**config.mk**
```make
export PLATFORM = asap7
export DESIGN_NAME = dpc_fifo_rd_stream
export DESIGN_NICKNAME = d
export VERILOG_FILES = /design/src/rtl/dpc_fifo_rd_stream.sv
export SDC_FILE = /design/constraint.sdc
export NUM_CORES = 1
export LEC_CHECK = 0
export ABC_AREA = 0
export ABC_CLOCK_PERIOD_IN_PS = 550
export BUFFER_PORTS_ARGS = -buffer_cell BUFx2_ASAP7_75t_R
export CAP_MARGIN = 20
export CORE_ASPECT_RATIO = 0.6
export CORE_MARGIN = 1
export CORE_UTILIZATION = 50
export CORNER = WC
export DETAILED_ROUTE_END_ITERATION = 7
export PLACE_DENSITY = 0.74
export SLEW_MARGIN = 15
export SYNTH_ARGS = -nofsm -noshare
export SYNTH_HDL_FRONTEND = slang
export SYNTH_SLANG_ARGS = --single-unit
```
**constraint.sdc**
```tcl
# times in ps, capacitances in fF
create_clock -name rclk -period 550 [get_ports rclk]
set_clock_uncertainty 5 [all_clocks]
set_input_delay 27.5 -clock rclk [delete_from_list [all_inputs] [get_ports rclk]]
set_output_delay 27.5 -clock rclk [all_outputs]
set_load 0.5 [all_outputs]
```
**src/rtl/dpc_fifo_rd_stream.sv**
```systemverilog
// Read-side consumer of the DPC async pixel FIFO (rclk domain): pops pixels and
// re-times them into a valid/ready raster stream with x/y position and frame markers.
module dpc_fifo_rd_stream #(
    parameter int DSIZE = 8,
    parameter int IMG_W = 640,
    parameter int IMG_H = 480,
    parameter int CW    = 12
) (
    input  logic             rclk,
    input  logic             rrst_n,
    input  logic             i_en,
    input  logic             i_soft_clr,
    input  logic             fifo_rempty,
    output logic             fifo_rinc,
    input  logic [DSIZE-1:0] fifo_rdata,
    output logic             o_valid,
    input  logic             o_ready,
    output logic [DSIZE-1:0] o_data,
    output logic [CW-1:0]    o_x,
    output logic [CW-1:0]    o_y,
    output logic             o_sof,
    output logic             o_eol,
    output logic             o_eof
);

    localparam logic [CW-1:0] X_LAST = CW'(IMG_W - 1);
    localparam logic [CW-1:0] Y_LAST = CW'(IMG_H - 1);

    logic [DSIZE-1:0] r_mem [2];
    logic             r_wr_ptr;
    logic             r_rd_ptr;
    logic [1:0]       r_cnt;
    logic             r_pend;
    logic [CW-1:0]    r_x;
    logic [CW-1:0]    r_y;

    logic [1:0]       w_used;
    logic             w_hs;
    logic [1:0]       w_cnt_nxt;

    // used counts the in-flight pixel too, so a pop is only issued when its
    // data is guaranteed a free skid slot one cycle later.
    assign w_used    = r_cnt + {1'b0, r_pend};
    assign o_valid   = (r_cnt != 2'd0);
    assign w_hs      = o_valid & o_ready;
    assign fifo_rinc = rrst_n & i_en & ~fifo_rempty & ~i_soft_clr &
                       ((w_used < 2'd2) | ((w_used == 2'd2) & w_hs));

    always_comb begin
        w_cnt_nxt = r_cnt;
        case ({r_pend, w_hs})
            2'b10:   w_cnt_nxt = r_cnt + 2'd1;
            2'b01:   w_cnt_nxt = r_cnt - 2'd1;
            default: w_cnt_nxt = r_cnt;
        endcase
    end

    assign o_data = r_mem[r_rd_ptr];
    assign o_x    = r_x;
    assign o_y    = r_y;
    assign o_sof  = o_valid & (r_x == '0) & (r_y == '0);
    assign o_eol  = o_valid & (r_x == X_LAST);
    assign o_eof  = o_eol & (r_y == Y_LAST);

    always_ff @(posedge rclk) begin
        if (!rrst_n) begin
            // NOTE: the two skid entries are reset so o_data reads a defined 0 after reset.
            for (int i = 0; i < 2; i++) r_mem[i] <= '0;
            r_wr_ptr <= 1'b0;
            r_rd_ptr <= 1'b0;
            r_cnt    <= 2'd0;
            r_pend   <= 1'b0;
            r_x      <= '0;
            r_y      <= '0;
        end else if (i_soft_clr) begin
            r_wr_ptr <= 1'b0;
            r_rd_ptr <= 1'b0;
            r_cnt    <= 2'd0;
            r_pend   <= 1'b0;
            r_x      <= '0;
            r_y      <= '0;
        end else begin
            r_pend <= fifo_rinc;
            if (r_pend) begin
                r_mem[r_wr_ptr] <= fifo_rdata;
                r_wr_ptr        <= ~r_wr_ptr;
            end
            if (w_hs) begin
                r_rd_ptr <= ~r_rd_ptr;
                if (r_x == X_LAST) begin
                    r_x <= '0;
                    r_y <= (r_y == Y_LAST) ? '0 : r_y + 1'b1;
                end else begin
                    r_x <= r_x + 1'b1;
                end
            end
            r_cnt <= w_cnt_nxt;
        end
    end

    always_ff @(posedge rclk) begin
        if (rrst_n) begin
            assert (w_used <= 2'd2)
                else $error("skid buffer overflow: cnt=%0d pend=%0d", r_cnt, r_pend);
        end
    end

endmodule

```
==> flow_metrics.tcl, run 1 <==
set metrics [dict create \
    clk_pin_slew_ps 40 \
    async_flop_share_pct 0 \
    post_cts_resized 0 \
    route.m3.wl_um 336 \
    cts_made_buffers 5 \
    m4_length_um 97 \
    yosys-top-cells-count "INVx1 (49), DFFHQNx1 (46), AND3x1 (42), AO21x1 (27), OA21x2 (16)" \
    num_rows 24 \
    coreArea_um2 71.38 \
    start_kind "register" \
    max_stage_delay_ps 106 \
    syn_inst 304 \
    fillers 378 \
    crit_arrival_ps 458 \
    p_leak_uw 0.5734 \
    fp.dieH_um 8.649 \
    syn_avg_cell_area_um2 0.1212 \
    yosysWarnings 1 \
    cpMostUsedCell "AND4x1" \
    clock_path_buffers 2 \
    drtIter0Drc 68 \
    initial_core_util_pct 51.61 \
    dieArea_um2 113.1 \
    stdcell_count 410 \
    cp_max_fo 4 \
    grtUsageTotal_pct 8.399 \
    synth_area_leaders "DFFHQNx1 (36%), AND3x1 (10%), AO21x1 (6.4%)" \
    synth_area_leader_cell "DFFHQNx1" \
    synth.distinct_cells 31 \
    min_path_cells 4 \
    gp_congestion 0.5414 \
    drv_slew 0 \
    critPathKind "reg -> out" \
    grt_pass1_wl_um 1243 \
    hold_path_class "in -> reg" \
    timing_worst_slew_pin_value_ps 223.2 \
    vias_per_cell 7.373 \
    wirelength_m2_um 319 \
    fin_crit_sh_pct 89.20 \
    synth_compound_area_share_pct 16.03 \
    end_kind "primary output" \
    ys.flop_type "DFFHQNx1" \
    ir_worst_vdd_v 0.002350 \
    synth_comb_area_leader "simple AND/OR/NAND/NOR gates" \
    layout-drive-gt1-share_pct 33.98 \
    ys_seq_area_share_pct 36.41 \
    root_buffer "BUFx4" \
    syn-num-nets 318 \
    reg2reg_depth 4 \
    drtPass1Iterations 4 \
    synth_top_area_share_pct 36.41 \
    grt_max_degree 26 \
    grt.overflow.total 0 \
    drcViolationCount 0 \
    required_ps 518 \
    setup_viol 0 \
    hold_viol_final 0 \
    grt_pass1_vias 2716 \
    cts_tree "built" \
    post-dp-hpwl_um 574.3 \
    p_per_area_nw_per_um2 3038 \
    clkSinkCount 46 \
    place_inst 383 \
    finalPower_uw 127.9 \
    routed_wl_um 777 \
    yosys.area_share.simple_pct 33.83 \
    fin_hold_ws_ps 3.289 \
    synth_seq_cells 46 \
    fin_crit_ps 490.6 \
    rsz0062_at_grt "false" \
    max_freq_mhz 2038 \
    nNetsFinal 375 \
    wl_per_cell_um 1.895 \
    synth-xor-area-share_pct 2.612 \
    tns_ps 0 \
    numPortBuffers 50 \
    crit_path_cell_trace "AND4x1 -> AND4x1 -> AND3x1 -> AND4x1 -> BUFx2" \
    syn2layout_area_growth_pct 14.28 \
    ioPinCount 51 \
    outcome "completed" \
    via_count 3023 \
    drv_cap 0 \
    final_antenna_net_count 0 \
    synth_area_um2 36.84 \
    htreeDepth 2 \
    slew_headroom_pct 30.24 \
    synth_fa_ha_area_share_pct 0 \
    antennaDiodeCount 0 \
    die_w_um 13.08 \
    worst_path_max_delay_cell "DFFHQNx1" \
    yosysMostFrequentCell "INVx1" \
    post-cts-setup-buffers 0 \
    clk_latency_ps 83 \
]
## state kept, by name, indices dropped and copies added (netlist names), named ones only
name,count
r_rd_ptr,1
r_mem,16
o_x,12
o_y,12
r_pend,1
r_cnt,2
r_wr_ptr,1
## path summary, 6_finish.rpt
path,from,to,slack [ps]
max,o_x[11],o_eof,59
min,i_soft_clr,o_y[1],3
max reg2reg,o_x[0],o_y[8],110
min reg2reg,o_y[2],o_y[2],100
## area by class of cell
type / instances / area, µm² / area share, %
clock inverter: 1 / 0.07290 / 0.1731
tap: 48 / 1.400 / 3.324
sequential: 46 / 13.41 / 31.86
multi-input combinational: 189 / 19.33 / 45.91
timing repair buffer: 69 / 5.030 / 11.95
inverter: 50 / 2.202 / 5.229
clock buffer: 7 / 0.6561 / 1.558
## repair_timing
| item | in CTS | in global routing |
|---|---|---|
| hold buffers | 19 | 0 |
| endpoints found under the hold margin | 18 | 0 |
| setup endpoints to repair | 0 | 0 |
## logic make-up (layout without fill, tap and decap cells)
kind of cell | after synthesis | after routing
compound gates | 56 | 56
flops | 46 | 46
buf+inv | 69 | 127
simple gates | 127 | 127
xor+xnor | 6 | 6
## routing by layer
layer,vias to the layer above,share of wire [%],track usage [%]
M3,246,43,14.57
M5,0,3.1,2.048
M7,-,0,0
M4,37,12,3.135
M2,1568,41,21.42
M1,1172,-,-
M6,0,0,0
## critical path: cells and delay by family (launching register included)
kind / cells / cell delay [ps]
flip-flops: 1 / 106
buffers and inverters: 1 / 28
AND/OR/NAND/NOR: 4 / 241
## power breakdown
part	internal [µW]	switching [µW]	total, µW
registers	77.8	0.401	78.4
clock network	16.2	24.2	40.4
logic	4.55	4.15	9.15
## metrics by stage
stage	util (%)	setup WS, ps	area (µm²)
6_report	58.99	59.42	42.11
5_1_grt	58.99	43.31	42.11
4_1_cts	58.99	60.54	42.11
3_5_place_dp	56.03	124.5	39.99
3_3_place_gp	56.03	132.3	39.99
2_1_floorplan	-	137.9	36.84
## cells in the final DEF, fill, tap and decap left out, types with 2 or more instances in the layout
| cell | netlist | layout |
|---|---|---|
| BUFx2 | 10 | 71 |
| INVx1 | 49 | 49 |
| DFFHQNx1 | 46 | 46 |
| AND3x1 | 42 | 42 |
| AO21x1 | 27 | 27 |
| OA21x2 | 16 | 16 |
| NAND2x1 | 14 | 14 |
| OR4x1 | 12 | 12 |
| AND4x1 | 11 | 11 |
| AND2x2 | 8 | 8 |
| AND5x1 | 8 | 8 |
| OR3x1 | 8 | 8 |
| NOR2x1 | 6 | 6 |
| XNOR2x2 | 5 | 5 |
| BUFx4 | 0 | 5 |
| NOR3x1 | 4 | 4 |
| OR5x2 | 4 | 4 |
| OR4x2 | 3 | 3 |
| OA211x2 | 3 | 3 |
| OR5x1 | 3 | 3 |
| OAI21x1 | 3 | 3 |
| AOI21x1 | 3 | 3 |
| NAND3x1 | 2 | 2 |
| AO31x2 | 2 | 2 |
| OR2x2 | 2 | 2 |
Power figures use the tool's default switching activity.
==> inputs of run 2 (changes only) <==
==> constraint.sdc (replaced) <==
# times in ps, capacitances in fF
create_clock -name rclk -period 550 [get_ports rclk]
set_clock_uncertainty 5 [all_clocks]
set_input_delay 82.5 -clock rclk [delete_from_list [all_inputs] [get_ports rclk]]
set_output_delay 82.5 -clock rclk [all_outputs]
set_load 0.5 [all_outputs]
==> flow_metrics.tcl, run 2 (synthesis results as in run 1) <==
set metrics [dict create \
    outcome "completed" \
    vias_per_cell 7.299 \
    max_stage_delay_ps 126 \
    fp.dieH_um 8.649 \
    start_kind "register" \
    min_path_cells 2 \
    routed_wl_um 762 \
    wl_per_cell_um 1.934 \
    most-common-layout-cells "BUFx2 (54), INVx1 (49), DFFHQNx1 (46)" \
    timing_worst_slew_pin_value_ps 219.1 \
    power_frac_seq_pct 58.7 \
    die_w_um 13.08 \
    pwr-share-comb_pct 5.6 \
    route.m3.wl_um 310 \
    holdBufCountCts 0 \
    clk_pin_slew_ps 40 \
    initial_core_util_pct 51.61 \
    max_freq_mhz 1870 \
    via_count 2876 \
    drcViolationCount 0 \
    p_leak_uw 0.5629 \
    setup_viol 0 \
    crit_arrival_ps 447 \
    largest_reg_flops 16 \
    fin_crit_ps 534.9 \
    rsz0062_at_grt "false" \
    cts_made_buffers 5 \
    hold_viol_final 0 \
    largest-register "r_mem" \
    num_rows 24 \
    ir_worst_vdd_v 0.001973 \
    ioPinCount 51 \
    switching_share_pct 21.68 \
    end_kind "primary output" \
    coreArea_um2 71.38 \
    p_clk_share_pct 35.7 \
    syn2layout_area_growth_pct 11.63 \
    clk_latency_ps 84 \
    nNetsFinal 359 \
    grtUsageTotal_pct 8.421 \
    worst_path_max_delay_cell "DFFHQNx1" \
    cts_tree "built" \
    reg2reg_depth 4 \
    hold_end "r_mem[0][1]" \
    gp_congestion 0.5560 \
    final_antenna_net_count 0 \
    p_per_area_nw_per_um2 3246 \
    r2r_setup_slack_ps 114 \
    fin_crit_sh_pct 97.25 \
    dieArea_um2 113.1 \
    m4_length_um 98 \
    cp_num_buf_inv 1 \
    layout_commonest_cell "BUFx2" \
    drtIter0Drc 112 \
    cp_max_fo 8 \
    p_sw_uw 28.94 \
    grt.overflow.total 0 \
    grt_max_degree 17 \
    required_ps 463 \
    critPathKind "reg -> out" \
    clkSinkCount 46 \
    wirelength_m2_um 323 \
    post-dp-hpwl_um 585.9 \
    hold_path_class "in -> reg" \
    min_from "fifo_rdata[1]" \
    drtPass1Iterations 4 \
    fillers 406 \
    r2r_start "o_x[0]" \
    numPortBuffers 50 \
    r2r-end "o_y[10]" \
    drv_slew 0 \
    critical-path-top-delay-family "simple AND/OR/NAND/NOR gates" \
    layout-drive-gt1-share_pct 31.21 \
    ff_latch_area_um2 13.41 \
    slew_headroom_pct 31.54 \
    drv_cap 0 \
    cpMostUsedCell "AND4x1" \
    crit_path_cell_trace "NOR2x1 -> AND4x1 -> AND3x1 -> AND4x1 -> BUFx2" \
    tns_ps 0 \
    grt_pass1_vias 2564 \
    clock_path_buffers 2 \
    p_int_uw 104.0 \
    htreeDepth 2 \
    multi_input_area_um2 19.35 \
    antennaDiodeCount 0 \
    root_buffer "BUFx4" \
    finalPower_uw 133.5 \
    grt_pass1_wl_um 1223 \
]
==> run 2: cell types whose count changed in the layout (fill, tap and decap cells not counted) <==
cell | before | now
BUFx2 | 71 | 54
AND4x1 | 11 | 10
AND4x2 | 0 | 1
BUFx10 | 0 | 1
BUFx4f | 0 | 1
INVx3 | 1 | 0
==> run 2: power groups by stage <==
stage / clock (µW) / sequential [µW] / combinational, µW
4_1_cts: 48.4 / 78.4 / 7.46
6_report: 47.7 / 78.4 / 7.43
3_5_place_dp: 0 / 81.7 / 7.44
5_1_grt: 50.8 / 78.3 / 7.82
2_1_floorplan: 0 / 81.5 / 5.35
3_3_place_gp: 0 / 81.7 / 7.37
==> run 2: worst max-delay path by stage <==
stage                       start       to  slack, ps  depth (start not counted)
after floorplan            o_y[2]  o_y[10]        138                          5
after global placement    o_x[11]    o_eof        117                          5
after detailed placement  o_x[11]    o_eof        111                          5
after CTS                 o_x[11]    o_eof         12                          5
after global routing       o_x[5]    o_eof        0.3                          5
final                      o_x[5]    o_eof         15                          5
==> run 2: cell type report <==
class,count,area share (%)
inverters,50,5.353
multi-input cells,189,47.04
flip-flops and latches,46,32.61
clock buffers,8,2.198
well taps,48,3.403
repair buffers,53,9.394
==> run 2: metal layers <==
metal	part of all wire [%]	up-vias	track usage [%]
M6	0	0	0
M4	13	45	3.532
M7	0	-	0
M2	42	1478	22.51
M5	3.8	0	2.707
M3	41	213	12.99
M1	-	1140	-
==> run 2: what timing repair did <==
item                                    CTS  global route
setup buffers                             0             1
resized for setup                         0             1
endpoints found under the setup margin    0             1
==> run 2: stage by stage <==
| step | hold slack [ps] | worst slack [ps] | std cells | utilization (%) | cell area [µm²] |
|---|---|---|---|---|---|
| floorplan | 90.22 | 137.9 | 304 | - | 36.84 |
| global placement | 100.9 | 117.2 | 385 | 56.23 | 40.14 |
| detailed placement | 99.24 | 111.5 | 385 | 56.23 | 40.14 |
| CTS | 21.46 | 11.95 | 393 | 57.50 | 41.04 |
| global route | 17.69 | 0.3281 | 394 | 57.62 | 41.13 |
| finish | 23.89 | 15.14 | 394 | 57.62 | 41.13 |
==> inputs of run 3 (changes only) <==
- ABC_AREA: 0 -> 1
- MAX_ROUTING_LAYER: unset -> M5
- PLACE_DENSITY: 0.74 -> 0.73
==> flow_metrics.tcl, run 3 <==
set metrics [dict create \
    wirelength_m2_um 336 \
    hold_path_class "in -> reg" \
    yosysMostFrequentCell "DFFHQNx1" \
    post-dp-hpwl_um 571.6 \
    start_kind "register" \
    initial_core_util_pct 52.06 \
    hold_viol_final 0 \
    drtPass1Iterations 2 \
    place_area_um2 44.41 \
    layout_commonest_cell "BUFx2" \
    fp.dieH_um 8.997 \
    clkSinkCount 46 \
    grt_pass1_wl_um 1177 \
    ir_worst_vdd_v 0.0009726 \
    end_kind "primary output" \
    routed_wl_um 720 \
    clk_pin_slew_ps 48 \
    yosys-top-cells-count "DFFHQNx1 (46), INVx1 (45), NOR2x1 (37), NAND2x1 (27), AOI21x1 (23)" \
    vias_per_cell 6.573 \
    root_buffer "BUFx4" \
    grt.overflow.total 0 \
    grt_max_degree 18 \
    htreeDepth 2 \
    r2r-end "o_y[5]" \
    synth.distinct_cells 32 \
    layout-drive-gt1-share_pct 34.33 \
    fin_crit_ps 521.6 \
    required_ps 463 \
    numPortBuffers 50 \
    synth_seq_cells 46 \
    rsz0062_at_grt "false" \
    max_freq_mhz 1917 \
    synth_area_leader_cell "DFFHQNx1" \
    stdcell_count 417 \
    drcViolationCount 0 \
    finalPower_uw 131.2 \
    slew_headroom_pct 32.07 \
    critPathKind "reg -> out" \
    syn2layout_area_growth_pct 11.47 \
    async_flop_share_pct 0 \
    cts_tree "built" \
    final_util_pct 58.03 \
    post_cts_resized 0 \
    ys.flop_type "DFFHQNx1" \
    yosysWarnings 1 \
    cts_made_buffers 5 \
    via_count 2741 \
    finalInstanceArea_um2 45.48 \
    clk_latency_ps 87 \
    synth_top_area_share_pct 32.88 \
    syn_avg_cell_area_um2 0.1267 \
    grt_pass1_vias 2540 \
    crit_path_start "o_x[7]" \
    clock_path_buffers 2 \
    die_w_um 13.66 \
    holdBufCountCts 0 \
    synth_area_leaders "DFFHQNx1 (33%), NOR2x1 (7.9%), AOI21x1 (6.6%)" \
    antennaDiodeCount 0 \
    timing_worst_slew_pin_value_ps 217.4 \
    largest-register "r_mem" \
    syn-num-nets 336 \
    grtUsageTotal_pct 9.951 \
    reg2reg_depth 6 \
    drtIter0Drc 47 \
    post-cts-setup-buffers 0 \
    synth_area_um2 40.80 \
    syn_inst 322 \
    ys_seq_area_share_pct 32.88 \
    gp_congestion 0.5850 \
    outcome "completed" \
    wl_per_cell_um 1.727 \
    drv_slew 0 \
    setup_viol 0 \
    r2r_start "r_cnt[0]" \
    coreArea_um2 78.37 \
    p_per_area_nw_per_um2 2885 \
    tns_ps 0 \
    crit_arrival_ps 434 \
    largest_reg_flops 16 \
    drv_cap 0 \
    m4_length_um 61 \
    num_rows 25 \
    p_leak_uw 0.5947 \
    fin_crit_sh_pct 94.84 \
    r2r_setup_slack_ps 101 \
    final_antenna_net_count 0 \
    ioPinCount 51 \
    place_inst 409 \
    cp_max_fo 5 \
    dieArea_um2 122.9 \
    crit_end "o_eof" \
    nNetsFinal 380 \
    route.m3.wl_um 297 \
    most-common-layout-cells "BUFx2 (53), DFFHQNx1 (46), INVx1 (45)" \
]
run 3: worst max-delay path: stages, from the launching register on:
cell      delay [ps]
DFFHQNx1         127
NAND2x2           27
NOR2x2            25
NAND2x2           27
INVx1             28
AND3x2            48
AND3x1            37
BUFx2             28
run 3: cell families after synthesis:
group / synth area share (%)
compound gates: 21.37
xor+xnor: 3.145
simple gates: 32.70
buf+inv: 9.900
flops: 32.88
run 3: how the worst min path moves through the flow:
stage / start / end / depth (start not counted)
finish: fifo_rdata[3] / r_mem[1][3] / 2
global route: fifo_rdata[0] / r_mem[0][0] / 2
CTS: fifo_rdata[0] / r_mem[0][0] / 2
detailed placement: r_mem[0][0] / r_mem[0][0] / 2
global placement: r_mem[0][6] / r_mem[0][6] / 2
floorplan: r_mem[0][0] / r_mem[0][0] / 2
run 3: through the flow:
step           hold WS (ps)  setup slack (ps)
6_report              18.23             28.37
5_1_grt               14.39             12.47
4_1_cts               17.48             24.81
3_5_place_dp          90.76             112.0
3_3_place_gp          89.80             114.4
2_1_floorplan         87.91             164.5
run 3: metal layers:
layer | part of all wire (%) | vias to the layer above | track usage (%)
M2 | 47 | 1467 | 19.55
M5 | 3.3 | 0 | 2.316
M4 | 8.5 | 39 | 2.864
M1 | - | 1122 | -
M3 | 41 | 113 | 12.81
M6 | 0 | 0 | -
M7 | 0 | - | -
run 3: area by class of cell:
cell class / count / area, µm²
sequential: 46 / 13.41
multi-input combinational: 209 / 23.34
fill: 410 / 32.89
clock inverter: 3 / 0.5540
tap: 50 / 1.458
timing repair buffer: 53 / 3.864
inverter: 51 / 2.333
clock buffer: 5 / 0.5103
run 3: report_power, final:
group	internal [µW]	switching [µW]	total (µW)
registers	77.7	0.284	78.1
clock network	16.4	29.9	46.3
logic	2.59	3.78	6.83
